==> src/rtl/pi_estimator.sv <==
// Monte Carlo pi estimator: classifies LFSR sample points against a circle,
// counts hits/totals and divides 4*hits/total into an unsigned Q3.13 estimate.
module pi_estimator #(
   parameter int unsigned RADIUS  = 240,
   parameter int unsigned COUNT_W = 20
) (
   input  logic               clk10,
   input  logic               reset,
   input  logic               sample_stb,
   input  logic [8:0]         x_in,
   input  logic [8:0]         y_in,
   output logic [COUNT_W-1:0] hit_cnt,
   output logic [COUNT_W-1:0] total_cnt,
   output logic [15:0]        pi_est,
   output logic               est_valid,
   output logic               busy,
   output logic               overrun,
   output logic               saturated
);

   localparam int unsigned DW   = COUNT_W + 15;
   localparam int unsigned BC_W = $clog2(DW + 1);
   localparam logic [9:0]  R_10 = 10'(RADIUS);
   localparam logic [9:0]  SPAN = 10'(2 * RADIUS);
   localparam logic [17:0] R_SQ = 18'(RADIUS * RADIUS);
   localparam logic [COUNT_W-1:0] CNT_MAX = '1;

   typedef enum logic [2:0] {IDLE, CALC, ACCUM, DIV, DONE} state_t;

   state_t state, state_nxt;

   logic [8:0]          x_r, y_r;
   logic                in_circ_r;
   logic signed [9:0]   dx, dy;
   logic [8:0]          adx, ady;
   logic [17:0]         dist_sq;
   logic                in_sq, in_circ;
   logic [COUNT_W-1:0]  total_nxt, hit_nxt;
   logic [DW-1:0]       dividend;
   logic [COUNT_W-1:0]  divisor;
   logic [COUNT_W-1:0]  rem;
   logic [COUNT_W:0]    rem_sh, rem_nxt;
   logic                q_bit;
   logic [15:0]         quot;
   logic [BC_W-1:0]     bit_cnt;
   logic                unused_rem_msb;

   // Point classification; |dx|,|dy| <= 271 so the distance sum fits 18 bits
   always_comb begin
      dx      = $signed({1'b0, x_r}) - $signed(R_10);
      dy      = $signed({1'b0, y_r}) - $signed(R_10);
      adx     = 9'(dx[9] ? -dx : dx);
      ady     = 9'(dy[9] ? -dy : dy);
      dist_sq = ({9'd0, adx} * {9'd0, adx}) + ({9'd0, ady} * {9'd0, ady});
      in_sq   = ({1'b0, x_r} <= SPAN) && ({1'b0, y_r} <= SPAN);
      in_circ = in_sq && (dist_sq <= R_SQ);
   end

   // Saturating counter increments
   always_comb begin
      total_nxt = (total_cnt == CNT_MAX) ? total_cnt : total_cnt + COUNT_W'(1);
      hit_nxt   = (in_circ_r && (hit_cnt != CNT_MAX)) ? hit_cnt + COUNT_W'(1) : hit_cnt;
   end

   // One restoring-division step; the remainder stays below the divisor
   always_comb begin
      rem_sh         = {rem, dividend[DW-1]};
      q_bit          = (rem_sh >= {1'b0, divisor});
      rem_nxt        = q_bit ? (rem_sh - {1'b0, divisor}) : rem_sh;
      unused_rem_msb = rem_nxt[COUNT_W];
   end

   always_ff @(posedge clk10) begin
      if (reset) state <= IDLE;
      else       state <= state_nxt;
   end

   always_comb begin
      state_nxt = state;
      case (state)
         IDLE:    if (sample_stb && !saturated) state_nxt = CALC;
         CALC:    state_nxt = in_sq ? ACCUM : IDLE;
         ACCUM:   state_nxt = DIV;
         DIV:     if (bit_cnt == BC_W'(1)) state_nxt = DONE;
         DONE:    state_nxt = IDLE;
         default: state_nxt = IDLE;
      endcase
   end

   always_ff @(posedge clk10) begin
      if (reset) begin
         x_r       <= '0;
         y_r       <= '0;
         in_circ_r <= 1'b0;
         hit_cnt   <= '0;
         total_cnt <= '0;
         pi_est    <= '0;
         est_valid <= 1'b0;
         busy      <= 1'b0;
         overrun   <= 1'b0;
         saturated <= 1'b0;
         dividend  <= '0;
         divisor   <= '0;
         rem       <= '0;
         quot      <= '0;
         bit_cnt   <= '0;
      end else begin
         est_valid <= 1'b0;
         busy      <= (state_nxt != IDLE);
         saturated <= (total_cnt == CNT_MAX);
         if (sample_stb && (state != IDLE)) overrun <= 1'b1;
         case (state)
            IDLE: begin
               if (sample_stb && !saturated) begin
                  x_r <= x_in;
                  y_r <= y_in;
               end
            end
            CALC: in_circ_r <= in_circ;
            ACCUM: begin
               total_cnt <= total_nxt;
               hit_cnt   <= hit_nxt;
               dividend  <= {hit_nxt, 15'd0};
               divisor   <= total_nxt;
               rem       <= '0;
               quot      <= '0;
               bit_cnt   <= BC_W'(DW);
            end
            // Quotient never exceeds 0x8000, so bits shifted past bit 15 are zero
            DIV: begin
               dividend <= dividend << 1;
               rem      <= rem_nxt[COUNT_W-1:0];
               quot     <= {quot[14:0], q_bit};
               bit_cnt  <= bit_cnt - BC_W'(1);
            end
            DONE: begin
               pi_est    <= quot;
               est_valid <= 1'b1;
            end
            default: ;
         endcase
      end
   end

endmodule

==> config.mk <==
export PLATFORM = ihp-sg13g2
export DESIGN_NAME = pi_estimator
export DESIGN_NICKNAME = d
export VERILOG_FILES = /design/src/rtl/pi_estimator.sv
export SDC_FILE = /design/constraint.sdc
export NUM_CORES = 1
export LEC_CHECK = 0
export BUFFER_PORTS_ARGS = -buffer_cell sg13g2_buf_2
export CORE_AREA = 18 18 229 232
export CTS_CLUSTER_SIZE = 8
export DETAILED_ROUTE_END_ITERATION = 12
export DIE_AREA = 0 0 247 250
export PLACE_DENSITY = 0.79
export SLEW_MARGIN = 20
export SYNTH_ARGS = -nofsm -noshare
export SYNTH_HDL_FRONTEND = slang
export SYNTH_SLANG_ARGS = --single-unit
==> constraint.sdc <==
create_clock -name clk10 -period 4.15 [get_ports clk10]
set_input_delay 0.2075 -clock clk10 [delete_from_list [all_inputs] [get_ports clk10]]
set_output_delay 0.2075 -clock clk10 [all_outputs]
set_load 0.02 [all_outputs]
==> ihp-sg13g2_excerpts/config.mk <==
# Excerpt of ihp-sg13g2/config.mk
# The design's config.mk overrides what is set with ?=.
export DONT_USE_CELLS += \
sg13g2_lgcp_1 \
sg13g2_sighold \
sg13g2_slgcp_1 \
sg13g2_dfrbp_2
export CORE_MARGIN ?= 17.5
export PLACE_DENSITY ?= 0.65
export MIN_ROUTING_LAYER    ?= Metal2
export MAX_ROUTING_LAYER    ?= Metal5
==> ihp-sg13g2_excerpts/tech.lef <==
# Excerpt of ihp-sg13g2/lef/sg13g2_tech.lef
LAYER Metal1
  TYPE ROUTING ;
  DIRECTION HORIZONTAL ;
  PITCH 0.42 ;
  WIDTH 0.16 ;
END Metal1
LAYER Metal2
  TYPE ROUTING ;
  DIRECTION VERTICAL ;
  PITCH 0.48 ;
  WIDTH 0.20 ;
END Metal2
LAYER Metal3
  TYPE ROUTING ;
  DIRECTION HORIZONTAL ;
  PITCH 0.42 ;
  WIDTH 0.20 ;
END Metal3
LAYER Metal4
  TYPE ROUTING ;
  DIRECTION VERTICAL ;
  PITCH 0.48 ;
  WIDTH 0.20 ;
END Metal4
LAYER Metal5
  TYPE ROUTING ;
  DIRECTION HORIZONTAL ;
  PITCH 0.42 ;
  WIDTH 0.20 ;
END Metal5
# Excerpt of ihp-sg13g2/lef/sg13g2_stdcell.lef
SITE CoreSite
  CLASS CORE ;
  SIZE 0.48 BY 3.78 ;
END CoreSite
==> ihp-sg13g2_excerpts/setRC.tcl <==
# Excerpt of ihp-sg13g2/setRC.tcl
# kohm/um and pF/um, for estimates until the routed wires are extracted.
set_layer_rc -layer Metal2 -resistance 2.53519E-03 -capacitance 1.69121E-04
set_layer_rc -layer Metal3 -resistance 1.54329E-03 -capacitance 1.82832E-04
set_layer_rc -layer Metal4 -resistance 6.31424E-04 -capacitance 1.66454E-04
set_layer_rc -layer Metal5 -resistance 6.84051E-04 -capacitance 8.57431E-05
set_wire_rc -signal -resistance 2.07259E-03 -capacitance 1.73072E-04
set_wire_rc -clock -resistance 2.48603E-03 -capacitance 1.44812E-04
==> ihp-sg13g2_excerpts/cells.lib <==
/* Parts of the Liberty data used for synthesis and timing (excerpt, values as in the source). It
   holds, for a selection of cell families, the type with the most total area after synthesis of the
   first run. Some cells of the worst setup path after synthesis of the first run are included. Some
   of that path's arcs have their delay table, with only the index points near the path's slews and
   loads. Of an arc's conditions, only those that set its delay on the path are kept. Everything
   else is left out. */
/* ihp-sg13g2/lib/sg13g2_stdcell_typ_1p20V_25C.lib */
library (sg13g2_stdcell_typ_1p20V_25C) {
  delay_model : table_lookup;
  capacitive_load_unit (1,pf);
  leakage_power_unit : "1pW";
  time_unit : "1ns";
  voltage_unit : "1V";
  nom_temperature : 25;
  nom_voltage : 1.2;
  operating_conditions (sg13g2_stdcell_typ_1p20V_25C) {
    process : 1;
    temperature : 25;
    voltage : 1.2;
  }
  lu_table_template (TIMING_DELAY_7x7ds1) {
    variable_1 : input_net_transition;
    variable_2 : total_output_net_capacitance;
  }
  cell (sg13g2_a21oi_1) {
    area : 9.072;
    cell_leakage_power : 114.477;
    pin (Y) {
      direction : "output";
      function : "!((A1*A2)+B1)";
    }
    pin (A1) {
      direction : "input";
      capacitance : 0.00301392;
    }
    pin (A2) {
      direction : "input";
      capacitance : 0.00304949;
    }
    pin (B1) {
      direction : "input";
      capacitance : 0.00287829;
    }
  }
  cell (sg13g2_a221oi_1) {
    area : 14.5152;
    pin (Y) {
      direction : "output";
      function : "!((A1*A2)+(B1*B2)+C1)";
      timing () {
        related_pin : "A1";
        timing_sense : negative_unate;
        timing_type : combinational;
        when : "(A2 * B1 * !B2 * !C1)";
        cell_rise (TIMING_DELAY_7x7ds1) {
          index_1 ("0.0186, 0.0966, 0.174");
          index_2 ("0.001, 0.0234, 0.039");
          values ( \
            "0.10679, 0.30735, 0.444921", \
            "0.135137, 0.3378, 0.475713", \
            "0.154811, 0.360753, 0.498959" \
          );
        }
      }
    }
    pin (A1) {
      direction : "input";
      capacitance : 0.00296655;
    }
    pin (A2) {
      direction : "input";
      capacitance : 0.00300247;
    }
    pin (B1) {
      direction : "input";
      capacitance : 0.00292453;
    }
    pin (B2) {
      direction : "input";
      capacitance : 0.00302059;
    }
    pin (C1) {
      direction : "input";
      capacitance : 0.0028559;
    }
  }
  cell (sg13g2_and4_1) {
    area : 14.5152;
    pin (X) {
      direction : "output";
      function : "(A*B*C*D)";
      timing () {
        related_pin : "A";
        timing_sense : positive_unate;
        timing_type : combinational;
        cell_rise (TIMING_DELAY_7x7ds1) {
          index_1 ("0.0186, 0.0966, 0.174");
          index_2 ("0.001, 0.0234, 0.039");
          values ( \
            "0.113783, 0.19665, 0.242218", \
            "0.14386, 0.227413, 0.2729", \
            "0.168425, 0.252895, 0.298685" \
          );
        }
      }
    }
    pin (A) {
      direction : "input";
      capacitance : 0.00236977;
    }
    pin (B) {
      direction : "input";
      capacitance : 0.00249579;
    }
    pin (C) {
      direction : "input";
      capacitance : 0.00249119;
    }
    pin (D) {
      direction : "input";
      capacitance : 0.00249915;
    }
  }
  cell (sg13g2_buf_8) {
    area : 23.5872;
    pin (X) {
      direction : "output";
      function : "A";
      timing () {
        related_pin : "A";
        timing_sense : positive_unate;
        timing_type : combinational;
        cell_fall (TIMING_DELAY_7x7ds1) {
          index_1 ("0.0186, 0.0966");
          index_2 ("0.001, 0.1872");
          values ( \
            "0.0630408, 0.128584", \
            "0.100198, 0.166951" \
          );
        }
      }
    }
    pin (A) {
      direction : "input";
      capacitance : 0.00856578;
    }
  }
  cell (sg13g2_dfrbpq_1) {
    area : 48.9888;
    cell_leakage_power : 510.516;
    pin (Q) {
      direction : "output";
      function : "IQ";
    }
    pin (CLK) {
      direction : "input";
      capacitance : 0.00276968;
    }
    pin (D) {
      direction : "input";
      capacitance : 0.00141962;
    }
    pin (RESET_B) {
      direction : "input";
      capacitance : 0.00508666;
    }
    ff (IQ,IQN) {
      clear : "RESET_B'";
      clocked_on : "CLK";
      next_state : "D";
    }
  }
  cell (sg13g2_mux2_1) {
    area : 18.144;
    pin (X) {
      direction : "output";
      function : "(!S*A0)+(S*A1)";
      timing () {
        related_pin : "S";
        timing_sense : positive_unate;
        timing_type : combinational;
        when : "(!A0 * A1)";
        cell_fall (TIMING_DELAY_7x7ds1) {
          index_1 ("0.0186, 0.0966");
          index_2 ("0.001, 0.0234");
          values ( \
            "0.108231, 0.174103", \
            "0.13872, 0.20482" \
          );
        }
      }
    }
    pin (A0) {
      direction : "input";
      capacitance : 0.00278055;
    }
    pin (A1) {
      direction : "input";
      capacitance : 0.00288461;
    }
    pin (S) {
      direction : "input";
      capacitance : 0.00505031;
    }
  }
  cell (sg13g2_nand2_1) {
    area : 7.2576;
    cell_leakage_power : 81.2456;
    pin (Y) {
      direction : "output";
      function : "!(A*B)";
    }
    pin (A) {
      direction : "input";
      capacitance : 0.00288593;
    }
    pin (B) {
      direction : "input";
      capacitance : 0.00297812;
    }
  }
  cell (sg13g2_nor4_2) {
    area : 21.7728;
    pin (Y) {
      direction : "output";
      function : "!(A+B+C+D)";
      timing () {
        related_pin : "B";
        timing_sense : negative_unate;
        timing_type : combinational;
        cell_fall (TIMING_DELAY_7x7ds1) {
          index_1 ("0.0186, 0.0966, 0.174");
          index_2 ("0.001, 0.0468");
          values ( \
            "0.028477, 0.0832335", \
            "0.0602531, 0.130685", \
            "0.0791979, 0.167678" \
          );
        }
      }
    }
    pin (A) {
      direction : "input";
      capacitance : 0.00575888;
    }
    pin (B) {
      direction : "input";
      capacitance : 0.00571716;
    }
    pin (C) {
      direction : "input";
      capacitance : 0.00567206;
    }
    pin (D) {
      direction : "input";
      capacitance : 0.00553397;
    }
  }
  cell (sg13g2_o21ai_1) {
    area : 9.072;
    cell_leakage_power : 126.64;
    pin (Y) {
      direction : "output";
      function : "!((A1+A2)*B1)";
    }
    pin (A1) {
      direction : "input";
      capacitance : 0.00337155;
    }
    pin (A2) {
      direction : "input";
      capacitance : 0.0033406;
    }
    pin (B1) {
      direction : "input";
      capacitance : 0.00320963;
    }
  }
  cell (sg13g2_or4_1) {
    area : 14.5152;
    pin (X) {
      direction : "output";
      function : "(A+B+C+D)";
      timing () {
        related_pin : "A";
        timing_sense : positive_unate;
        timing_type : combinational;
        cell_fall (TIMING_DELAY_7x7ds1) {
          index_1 ("0.0186, 0.0966");
          index_2 ("0.001, 0.0234");
          values ( \
            "0.186325, 0.273292", \
            "0.21251, 0.299456" \
          );
        }
      }
    }
    pin (A) {
      direction : "input";
      capacitance : 0.00258785;
    }
    pin (B) {
      direction : "input";
      capacitance : 0.00249715;
    }
    pin (C) {
      direction : "input";
      capacitance : 0.00246439;
    }
    pin (D) {
      direction : "input";
      capacitance : 0.00238229;
    }
  }
  cell (sg13g2_xnor2_1) {
    area : 14.5152;
    cell_leakage_power : 194.767;
    pin (Y) {
      direction : "output";
      function : "!(A^B)";
      timing () {
        related_pin : "B";
        timing_sense : positive_unate;
        timing_type : combinational;
        when : "A";
        cell_rise (TIMING_DELAY_7x7ds1) {
          index_1 ("0.0186, 0.0966, 0.174, 0.3294");
          index_2 ("0.001, 0.0234");
          values ( \
            "0.0680719, 0.134896", \
            "0.100331, 0.168662", \
            "0.121679, 0.190904", \
            "0.151833, 0.223555" \
          );
        }
      }
      timing () {
        related_pin : "B";
        timing_sense : non_unate;
        timing_type : combinational;
        cell_rise (TIMING_DELAY_7x7ds1) {
          index_1 ("0.0966, 0.174, 0.3294");
          index_2 ("0.001, 0.0234");
          values ( \
            "0.0754391, 0.216223", \
            "0.0931871, 0.250497", \
            "0.117208, 0.310498" \
          );
        }
      }
    }
    pin (A) {
      direction : "input";
      capacitance : 0.00562179;
    }
    pin (B) {
      direction : "input";
      capacitance : 0.00508831;
    }
  }
}
* Cells and area after synthesis of the first run, for the excerpt's cell types *
cells by type
  cell              count  area (um^2)
  dfrbpq_1          144    7054.4
  nand2_1           304    2206.3
  xnor2_1           128    1857.9
  a21oi_1           178    1614.8
  o21ai_1           163    1478.7
  a221oi_1          33     479.0
  mux2_1            25     453.6
  buf_8             18     424.6
  and4_1            11     159.7
  nor4_2            5      108.9
  or4_1             5      72.6
  other types (31)  1014   9589.4
  all cells         2028   25499.9

* Slew, load and delay along the worst setup path after synthesis of the first run *
OpenSTA, ideal clock, no wires.

launch
  path type = reg2reg
  launch clock arrival = 0.0000 ns

arc by arc
  cell            pins      edges         input slew (ns)  fanout  load (pF)  cell delay (ns)
  dfrbpq_1        CLK to Q  rise to fall  0.0000           1       0.0084     0.1635
  buf_8           A to X    fall to fall  0.0358           8       0.0231     0.0790
  or4_1           A to X    fall to fall  0.0248           1       0.0036     0.1983
  buf_4           A to X    fall to fall  0.0438           8       0.0305     0.0951
  mux2_1          S to X    fall to fall  0.0386           1       0.0036     0.1235
  buf_4           A to X    fall to fall  0.0369           6       0.0252     0.0881
  nor4_2          B to Y    fall to rise  0.0345           3       0.0112     0.1728
  xnor2_1         B to Y    rise to rise  0.1558           2       0.0103     0.1529
  xnor2_1         B to Y    rise to rise  0.1323           1       0.0039     0.1190
  buf_4           A to X    rise to rise  0.0803           7       0.0238     0.1227
  nor3_1          A to Y    rise to fall  0.0430           1       0.0029     0.0424
  a221oi_1        B1 to Y   fall to rise  0.0363           1       0.0027     0.1164
  (+10 left out)  --        --            --               --      --         --
  buf_8           A to X    rise to rise  0.0482           5       0.0132     0.0750
  and4_1          A to X    rise to rise  0.0216           1       0.0087     0.1435
  buf_8           A to X    rise to rise  0.0606           9       0.0303     0.0878
  o21ai_1         A1 to Y   rise to fall  0.0303           2       0.0058     0.0712
  a221oi_1        A1 to Y   fall to rise  0.0624           3       0.0089     0.1941
  a22oi_1         A1 to Y   rise to fall  0.1808           2       0.0055     0.1224
  or3_1           C to X    fall to fall  0.0851           1       0.0022     0.1412
  buf_1           A to X    fall to fall  0.0325           3       0.0088     0.0779
  mux2_1          A1 to X   fall to fall  0.0375           1       0.0028     0.1108
  mux2_1          A1 to X   fall to fall  0.0358           1       0.0058     0.1199
  nor3_2          B to Y    fall to rise  0.0438           1       0.0057     0.0938
  nor4_2          B to Y    rise to fall  0.0789           1       0.0014     0.0537

end of the path
  arrival time = 3.9046 ns
  data required time = 4.0240 ns
  slack = 0.1194 ns

==> results.py, run 1 <==
metrics = {
    "worst_hold_path": {
        "worstHoldPathCells": 2,
        "hold_class": "in -> reg",
    },
    "place": {
        "place.gp.congestion": 0.5176,
        "place.port_buffers": 80,
        "dp.cells": 2164,
        "hpwl_mm": 39.64,
    },
    "critical_path": {
        "cp_top_family": "simple AND/OR/NAND/NOR gates",
        "worst-path-max-fanout": 8,
        "endpoint_kind": "flop",
        "crit_buf_inv": 2,
        "start_kind": "flop",
        "critical_path_required_ns": 4.39,
        "worstPathArrival_ns": 4.33,
        "reg2reg_depth": 25,
        "slowest_stage": "and4_2",
        "cp.depth": 25,
        "critPathMaxStageDelay_ns": 0.25,
        "crit_type": "reg -> reg",
    },
    "sta": {
        "slew_headroom_pct": 83.41,
        "rsz0062_at_grt": "true",
        "fin_crit_sh_pct": 98.58,
        "drv_fanout": 1,
        "drv_slew": 0,
        "min_period_ns": 4.091,
        "finClkSkew_ns": 0.007654,
        "setup_viol": 0,
        "setup_tns_ns": 0,
        "max_freq_mhz": 244.4,
        "worstMarginPinSlew_ns": 0.4161,
        "hold_violations": 0,
    },
    "layout": {
        "nFillCells": 2301,
        "drive_gt1_share_pct": 11.98,
        "finalNetCount": 2403,
        "num_antenna_cells": 0,
        "synthToLayoutAreaGrowth_pct": 15.08,
        "finalNonFillerCells": 2396,
    },
    "floorplanning": {
        "io_pins": 81,
        "start_util_pct": 57.17,
        "design.core.area_um2": 44610,
        "dieHeight_um": 250,
        "fp.dieW_um": 247,
        "die_area_um2": 61750,
        "nWellTaps": 0,
        "row_count": 56,
    },
    "run_status": {
        "violations": "max-fanout violations",
        "status": "complete, but fails checks",
    },
    "routing": {
        "vias": 14860,
        "metal2_length_mm": 28.69,
        "drc_errors": 0,
        "wl_metal3_mm": 20.38,
        "drtAntennaViolNets": 0,
        "dr.pass1.iters": 5,
        "drt-initial-drc-count": 1145,
        "routed-wl-metal4_mm": 3.835,
        "wl_per_cell_um": 22.08,
        "routed_wl_mm": 52.91,
        "via_per_inst": 6.203,
    },
    "synth": {
        "syn_area_per_cell_um2": 12.57,
        "ys_ff_latch": 144,
        "synth.area.top_cells": "dfrbpq_1, nand2_1, xnor2_1",
        "syn-cell-area_um2": 25500,
        "ys_seq_area_share_pct": 27.66,
        "syn_inst": 2028,
        "synthDistinctLibCells": 42,
        "yosys_warnings": 1,
        "yosysTopAreaCell": "dfrbpq_1",
        "synth_top_area_share_pct": 27.66,
        "synthFlopType": "dfrbpq_1",
    },
    "clock_network": {
        "cts-root-buf": "buf_8",
        "cts.sinks": 144,
        "htreeDepth": 5,
        "clock_latency_ns": 0.37,
        "clk_pin_slew_ns": 0.03,
        "cts_max_path_buffers": 3,
        "numCtsBuffers": 49,
        "cts_tree": "built",
    },
    "run": {
        "cap_violations": 0,
    },
    "power_and_ir_drop": {
        "p_per_area_nw_per_um2": 237.9,
        "peakVddDrop_v": 0.01040,
        "p_leak_nw": 1112,
    },
    "global_route": {
        "grt_overflow": 0,
        "grt.total_usage_pct": 10.65,
        "grt_pass1_vias": 13400,
        "grt_max_degree": 17,
        "antenna_found_initial": 0,
        "grt_pass1_wl_mm": 81.59,
    },
}
-- per-layer routing --
layer | GRT usage (%) | vias to the layer above | share of wire (%)
Metal1 | - | 7429 | -
Metal4 | 0.2431 | 2 | 7.2
Metal3 | 14.79 | 734 | 39
Metal5 | 0 | - | 0.015
Metal2 | 29.35 | 6698 | 54
-- through the flow --
stage	instance area, um^2	hold WS, ns	total power, mW	setup slack, ns	util, %
after global routing	29350	0.001550	7.391	-0.2398	65.79
after CTS	27930	0.001474	6.687	0.0002869	62.61
after detailed placement	26000	0.2789	4.975	-0.1431	58.28
final	29350	0.02401	6.983	0.05887	65.79
after global placement	26000	0.2705	4.875	0.08715	58.28
after floorplan	26540	0.2624	4.598	0.1193	-
-- placed cells by master, fill, tap and decap left out, types with 40 or more instances in the layout --
| cell type | n |
|---|---|
| nor3_1 | 43 |
| nand2b_1 | 40 |
| nand3_1 | 84 |
| and2_1 | 41 |
| xor2_1 | 76 |
| buf_1 | 277 |
| a21oi_1 | 171 |
| xnor2_1 | 128 |
| nor2_1 | 174 |
| inv_1 | 62 |
| buf_2 | 117 |
| dfrbpq_1 | 133 |
| nand2_1 | 301 |
| o21ai_1 | 163 |
| tiehi | 144 |
-- power by group --
part           total [mW]  switching, mW  internal, mW
sequential           1.94         0.0218          1.92
clock                1.66          0.507          1.15
combinational        3.38           1.95          1.43
-- worst reg2reg max path, stage delays in order, from the launching register on --
cell      delay (ns)
dfrbpq_2        0.20
and2_2          0.11
a221oi_1        0.24
nand2_2         0.17
nor2_2          0.13
xor2_1          0.19
xor2_1          0.23
buf_2           0.14
nand3b_1        0.16
buf_2           0.14
a21o_1          0.12
nand3_1         0.06
nand3_1         0.16
o21ai_1         0.12
nand2_2         0.16
nor4_2          0.18
or3_1           0.18
and4_2          0.25
o21ai_1         0.10
a221oi_1        0.21
a22oi_1         0.14
or3_1           0.17
mux2_1          0.13
mux2_1          0.14
nor3_2          0.10
nor4_2          0.05
-- final cells by class --
cell class / count / area [um^2] / share of cell area, %
inverters: 50 / 279.4 / 0.9521
clock buffers: 49 / 1504 / 5.125
flip-flops and latches: 144 / 7074 / 24.11
repair buffers: 421 / 3514 / 11.98
clock inverters: 16 / 87.09 / 0.2968
tie cells: 144 / 1045 / 3.561
multi-input cells: 1572 / 15840 / 53.98
-- sequential cells by signal (all words and copies together) (netlist names) --
name,count
pi_est,16
est_valid,1
in_circ_r,1
hit_cnt,20
rem,20
x_r,9
bit_cnt,6
busy,1
overrun,1
divisor,20
quot,16
saturated,1
state,3
y_r,9
dividend,20
-- cells by family (layout without fill, tap and decap cells) --
kind of cell | after synthesis | after routing | share of synthesized area [%]
AOI/OAI and AO/OA | 457 | 457 | 17.93
buffers and inverters | 311 | 536 | 11.11
muxes | 27 | 27 | 2.007
xor gates and xnor gates | 204 | 204 | 11.61
DFF | 144 | 144 | 27.66
and+or+nand+nor | 884 | 884 | 29.64
other | 1 | 144 | 0.02846
-- synthesized netlist by cell type, types with 24 or more instances --
library cell / number
a221oi_1: 33
xnor2_1: 128
and2_1: 46
nand3_1: 84
xor2_1: 76
buf_4: 24
a21oi_1: 178
buf_1: 170
buf_2: 46
a21o_1: 34
o21ai_1: 163
nand2b_1: 43
or2_1: 29
mux2_1: 25
inv_1: 49
nor2b_1: 37
nand2_1: 304
dfrbpq_1: 144
nor2_1: 177
nor3_1: 54
a22oi_1: 39
-- worst paths after layout --
path / slack, ns / startpoint / endpoint
max reg2reg: 0.06 / y_r[7] / in_circ_r
max: 0.06 / y_r[7] / in_circ_r
min: 0.02 / reset / dividend[16]
min reg2reg: 0.29 / rem[5] / rem[5]
-- what timing repair did --
action,CTS,global route
endpoints found under the setup margin,1,20
cloned,0,0
pin swaps,9,103
setup buffers,23,136
hold buffers,8,0
hold endpoints to repair,8,0
gates resized for setup,7,94
Power figures use the tool's default switching activity.
==> run 2, diff against run 1 <==
--- a/config.mk
+++ b/config.mk
@@ -13,2 +13,3 @@
 export PLACE_DENSITY = 0.79
+export SKIP_CTS_REPAIR_TIMING = 1
 export SLEW_MARGIN = 20
--- a/constraint.sdc
+++ b/constraint.sdc
@@ -3,2 +3,2 @@
 set_output_delay 0.2075 -clock clk10 [all_outputs]
-set_load 0.02 [all_outputs]
+set_load 0.005 [all_outputs]
==> run 2 against run 1 <==
Compared with the run above:
- the run still ends with max-fanout violations unresolved
- power is 1.3% lower
- sequential power hardly changed
- first-iteration DRC count is 6.2% lower
- count of clock-buffer cells in the layout stayed put
- hold slack worse by 0.0044 ns
- cell count is 1.3% lower
- sequential cell count stayed put
- routed wire length is 1.4% lower
- highest routed layer unchanged
==> results.py, run 2 (synthesis results as in run 1) <==
metrics = {
    "run": {
        "cap_violations": 0,
    },
    "power_and_ir_drop": {
        "pwr-share-seq_pct": 28.2,
        "intPower_mw": 4.466,
        "p_sw_share_pct": 35.18,
        "p_per_area_nw_per_um2": 236.8,
        "p_comb_share_pct": 47.7,
        "switchingPower_mw": 2.424,
        "peakVddDrop_v": 0.01011,
        "p_leak_nw": 1121,
        "p_clk_share_pct": 24.1,
    },
    "clock_network": {
        "htreeDepth": 5,
        "numCtsBuffers": 49,
        "cts.sinks": 144,
        "clk_pin_slew_ns": 0.03,
        "cts_tree": "built",
        "clock_latency_ns": 0.37,
        "cts-root-buf": "buf_8",
        "cts_max_path_buffers": 3,
    },
    "global_route": {
        "antenna_found_initial": 0,
        "grt_overflow": 0,
        "grt_pass1_vias": 13300,
        "grt.total_usage_pct": 10.54,
        "grt_max_degree": 17,
        "grt_pass1_wl_mm": 80.83,
    },
    "worst_hold_path": {
        "hold_class": "in -> reg",
    },
    "layout": {
        "multi_input_area_um2": 15840,
        "drive_gt1_share_pct": 12.18,
        "finalNetCount": 2372,
        "seq_area_um2": 7076,
        "final_cell_mix": "nand2_1, buf_1, nor2_1",
        "final_common_cell": "nand2_1",
        "nFillCells": 2334,
        "num_antenna_cells": 0,
        "synthToLayoutAreaGrowth_pct": 14.10,
    },
    "routing": {
        "drt-initial-drc-count": 1074,
        "drtAntennaViolNets": 0,
        "vias": 14740,
        "wl_per_cell_um": 22.05,
        "dr.pass1.iters": 5,
        "via_per_inst": 6.234,
        "routed_wl_mm": 52.15,
        "drc_errors": 0,
    },
    "sta": {
        "setup_tns_ns": 0,
        "fin_crit_sh_pct": 98.28,
        "setup_viol": 0,
        "worstMarginPinSlew_ns": 0.3812,
        "max_freq_mhz": 245.2,
        "rsz0062_at_grt": "true",
        "timing.final.ws_setup_ns": 0.07137,
        "finClkSkew_ns": 0.007828,
        "drv_fanout": 1,
        "min_period_ns": 4.079,
        "hold_violations": 0,
        "slew_headroom_pct": 84.80,
        "drv_slew": 0,
    },
    "place": {
        "hpwl_mm": 39.64,
        "place.port_buffers": 80,
        "place.gp.congestion": 0.5176,
        "pre_cts_ws_ns": -0.1431,
    },
    "critical_path": {
        "cpMostUsedCell": "nor3_2",
        "slowest_stage": "and4_2",
        "crit_type": "reg -> reg",
        "endpoint_kind": "flop",
        "critPathMaxStageDelay_ns": 0.27,
        "worstPathArrival_ns": 4.32,
        "worst-path-max-fanout": 8,
        "crit_buf_inv": 2,
        "start_kind": "flop",
        "critical_path_required_ns": 4.39,
        "cp_top_family": "simple AND/OR/NAND/NOR gates",
    },
    "floorplanning": {
        "start_util_pct": 57.17,
        "die_area_um2": 61750,
        "io_pins": 81,
        "design.core.area_um2": 44610,
        "fp.dieW_um": 247,
        "nWellTaps": 0,
        "dieHeight_um": 250,
        "row_count": 56,
    },
    "run_status": {
        "status": "complete, but fails checks",
        "violations": "max-fanout violations",
    },
}
==> run 2: routing by layer <==
layer / global-route usage [%] / routed length (um) / part of all wire (%)
Metal5: 0 / 18 / 0.035
Metal4: 0.1716 / 3517 / 6.7
Metal3: 14.75 / 20300 / 39
Metal2: 28.97 / 28310 / 54
==> run 2: final cells by class <==
type / instances / area share [%]
tie cells: 144 / 3.592
clock buffers: 49 / 5.169
flip-flops and latches: 144 / 24.32
multi-input cells: 1572 / 54.43
clock inverters: 16 / 0.2993
inverters: 50 / 0.9665
repair buffers: 390 / 11.22
==> run 2: per-stage QoR <==
| stage | instance area [um^2] | hold WS [ns] | util [%] | cells | power [mW] |
|---|---|---|---|---|---|
| floorplan | 26540 | 0.2624 | - | 2171 | 4.596 |
| global placement | 26000 | 0.2705 | 58.28 | 2164 | 4.873 |
| detailed placement | 26000 | 0.2789 | 58.28 | 2164 | 4.972 |
| CTS | 27590 | -0.01949 | 61.85 | 2229 | 6.643 |
| global route | 29100 | 0.001548 | 65.23 | 2365 | 7.303 |
| finish | 29100 | 0.01966 | 65.23 | 2365 | 6.891 |
==> run 2: path summary, 6_finish.rpt <==
kind                               from   endpoint  slack, ns  depth (start not counted)
worst max-delay path             x_r[6]  in_circ_r       0.07                         25
worst min-delay path            x_in[1]     x_r[1]       0.02                          3
worst max register to register   x_r[6]  in_circ_r       0.07                         25
worst min register to register   rem[5]     rem[5]       0.29                          2
==> run 2: worst register-to-register path, delay by kind of cell (launching register included) <==
kind	cells	stage delay, ns
DFF	1	0.21
AOI/OAI and AO/OA	4	0.60
buffers and inverters	2	0.30
xor gates and xnor gates	3	0.61
muxes	2	0.27
and+or+nand+nor	14	1.98
==> run 2: power by group through the flow <==
stage / Sequential (mW) / Combinational, mW / Clock [mW]
floorplan: 1.94 / 2.66 / 0
global placement: 1.95 / 2.92 / 0
detailed placement: 1.96 / 3.02 / 0
finish: 1.94 / 3.29 / 1.66
global route: 1.95 / 3.61 / 1.75
CTS: 1.94 / 3.03 / 1.67
==> run 3, diff against run 2 <==
ABC_AREA = 1   (was default)
CAP_MARGIN = 15   (was default)
CORE_AREA = 18 18 211 214   (was 18 18 229 232)
DIE_AREA = 0 0 229 232   (was 0 0 247 250)
PLACE_DENSITY = 0.78   (was 0.79)
==> run 3 against run 2 <==
Compared with the run above:
- clock power barely moved
- critical endpoint unchanged
- area after synthesis fell by 20%
- die area fell by 14%
- routed wire length fell by 25%
- critical path type unchanged
- global-route usage fell by 0.86 points
- the run still ends with max-fanout violations unresolved
- hold slack improved by 0.018 ns
==> results.py, run 3 <==
metrics = {
    "sta": {
        "setup_viol": 0,
        "max_freq_mhz": 268.5,
        "rsz0062_at_grt": "true",
        "fin_crit_sh_pct": 89.73,
        "drv_fanout": 1,
        "slew_headroom_pct": 77.22,
        "whs_ns": 0.03722,
        "timing.final.ws_setup_ns": 0.4262,
        "min_period_ns": 3.724,
        "worstMarginPinSlew_ns": 0.5712,
        "finClkSkew_ns": 0.007136,
        "hold_violations": 0,
        "drv_slew": 0,
    },
    "critical_path": {
        "worst-path-max-fanout": 7,
        "start_kind": "flop",
        "r2r-end": "in_circ_r",
        "crit_buf_inv": 4,
        "regToRegSetupSlack_ns": 0.43,
        "reg2reg_depth": 37,
        "worstPathArrival_ns": 3.96,
        "cpMostUsedCell": "nand2_1",
        "critPathMaxStageDelay_ns": 0.23,
        "rr_startpoint": "y_r[5]",
        "endpoint_kind": "flop",
        "critical_path_required_ns": 4.39,
        "cp_top_family": "simple AND/OR/NAND/NOR gates",
        "crit_type": "reg -> reg",
        "slowest_stage": "dfrbpq_1",
    },
    "synth": {
        "ys_seq_area_share_pct": 34.46,
        "synthDistinctLibCells": 33,
        "yosys_warnings": 1,
        "synth.area.top_cells": "dfrbpq_1, nand2_1, a21oi_1",
        "syn_area_per_cell_um2": 12.08,
        "syn-cell-area_um2": 20480,
        "yosysMostFrequentCell": "nand2_1",
        "syn_inst": 1695,
        "synth_commonest_cells": "nand2_1, inv_1, nor2_1",
        "yosysTopAreaCell": "dfrbpq_1",
        "ys_ff_latch": 144,
        "synthFlopType": "dfrbpq_1",
        "synth_top_area_share_pct": 34.46,
    },
    "layout": {
        "final_common_cell": "nand2_1",
        "finalNonFillerCells": 2002,
        "num_antenna_cells": 0,
        "finalNetCount": 2009,
        "final_cell_mix": "nand2_1, inv_1, nor2_1",
        "finalInstanceArea_um2": 23900,
        "drive_gt1_share_pct": 10.24,
        "nFillCells": 2029,
        "synthToLayoutAreaGrowth_pct": 16.73,
        "fin_util_pct": 64.41,
    },
    "floorplanning": {
        "nWellTaps": 0,
        "row_count": 51,
        "fp.dieW_um": 229,
        "dieHeight_um": 232,
        "start_util_pct": 55.18,
        "design.core.area_um2": 37110,
        "io_pins": 81,
        "die_area_um2": 53130,
    },
    "global_route": {
        "grt_max_degree": 17,
        "grt.total_usage_pct": 9.680,
        "grt_overflow": 0,
        "grt_pass1_vias": 10990,
        "grt_pass1_wl_mm": 63.84,
        "antenna_found_initial": 0,
    },
    "worst_hold_path": {
        "worstHoldPathCells": 3,
        "hold_start": "sample_stb",
        "hold_path_end": "overrun",
        "hold_class": "in -> reg",
    },
    "routing": {
        "wl_per_cell_um": 19.45,
        "routed_wl_mm": 38.94,
        "drt-initial-drc-count": 708,
        "drc_errors": 0,
        "via_per_inst": 5.599,
        "vias": 11210,
        "dr.pass1.iters": 5,
        "drtAntennaViolNets": 0,
    },
    "place": {
        "pre_cts_ws_ns": 0.3246,
        "dp.cells": 1925,
        "placed_area_um2": 22190,
        "place.gp.congestion": 0.5266,
        "hpwl_mm": 30.99,
        "place.port_buffers": 80,
    },
    "clock_network": {
        "cts_tree": "built",
        "clock_latency_ns": 0.37,
        "htreeDepth": 5,
        "clk_pin_slew_ns": 0.03,
        "numCtsBuffers": 49,
        "cts-root-buf": "buf_8",
        "cts.sinks": 144,
        "cts_max_path_buffers": 3,
    },
    "power_and_ir_drop": {
        "peakVddDrop_v": 0.02988,
        "p_leak_nw": 935.7,
        "p_per_area_nw_per_um2": 351.6,
    },
    "run_status": {
        "status": "complete, but fails checks",
        "violations": "max-fanout violations",
    },
    "run": {
        "cap_violations": 0,
    },
}
-- run 3: cell count changes in the layout (fill, tap and decap cells not counted), sizes merged, moves of 30 or more --
cell,delta
o21ai,-85
xor2,-47
and2,-37
nand3,+46
xnor2,-30
nor3,-30
a21o,-32
inv,+174
buf,-229
nor2,+31
-- run 3: cell type report --
cell class / instances / area, um^2 / area share, %
Sequential cell: 144 / 7054 / 29.51
Clock inverter: 16 / 87.09 / 0.3644
Clock buffer: 49 / 1504 / 6.293
Tie cell: 144 / 1045 / 4.373
Multi-Input combinational cell: 1269 / 11660 / 48.80
Timing Repair Buffer: 156 / 1306 / 5.466
Inverter: 224 / 1239 / 5.185
-- run 3: how the worst max path moves through the flow --
| stage | depth (start not counted) | startpoint | endpoint | slack, ns |
|---|---|---|---|---|
| finish | 37 | y_r[5] | in_circ_r | 0.43 |
| global route | 36 | x_r[4] | in_circ_r | -0.04 |
| CTS | 35 | y_r[1] | in_circ_r | 0.32 |
| detailed placement | 35 | y_r[1] | in_circ_r | 0.32 |
| global placement | 33 | y_r[1] | in_circ_r | 0.47 |
| floorplan | 31 | y_r[0] | in_circ_r | 0.96 |
-- run 3: metal layers --
metal   up-vias  GRT usage, %  wire (um)
Metal5        -             0          3
Metal4        2             0       1599
Metal2     4884         25.15      21650
Metal3      289         14.56      15690
Metal1     6035             -          -
-- run 3: per-stage QoR --
stage	setup TNS [ns]	power [mW]
5_1_grt	-0.03792	9.130
3_3_place_gp	0	6.538
3_5_place_dp	0	6.720
6_report	0	8.403
4_1_cts	0	8.396
2_1_floorplan	0	6.015
-- run 3: cell families after synthesis --
family	synth area share (%)
AO/OA/AOI/OAI	15.20
flip-flops	34.46
other	0.03545
buffers and inverters	8.561
XOR/XNOR	9.004
AND/OR/NAND/NOR	32.75
-- run 3: power by group --
group / switching (mW) / total, mW / internal [mW]
Sequential: 0.0205 / 1.95 / 1.93
Combinational: 2.94 / 4.79 / 1.86
Clock: 0.508 / 1.66 / 1.15
Total: 3.46 / 8.40 / 4.94
-- run 3: tightest hold or removal path, stage by stage --
cell,delay [ns]
buf_2,0.06
a21oi_1,0.07
nor2_1,0.03
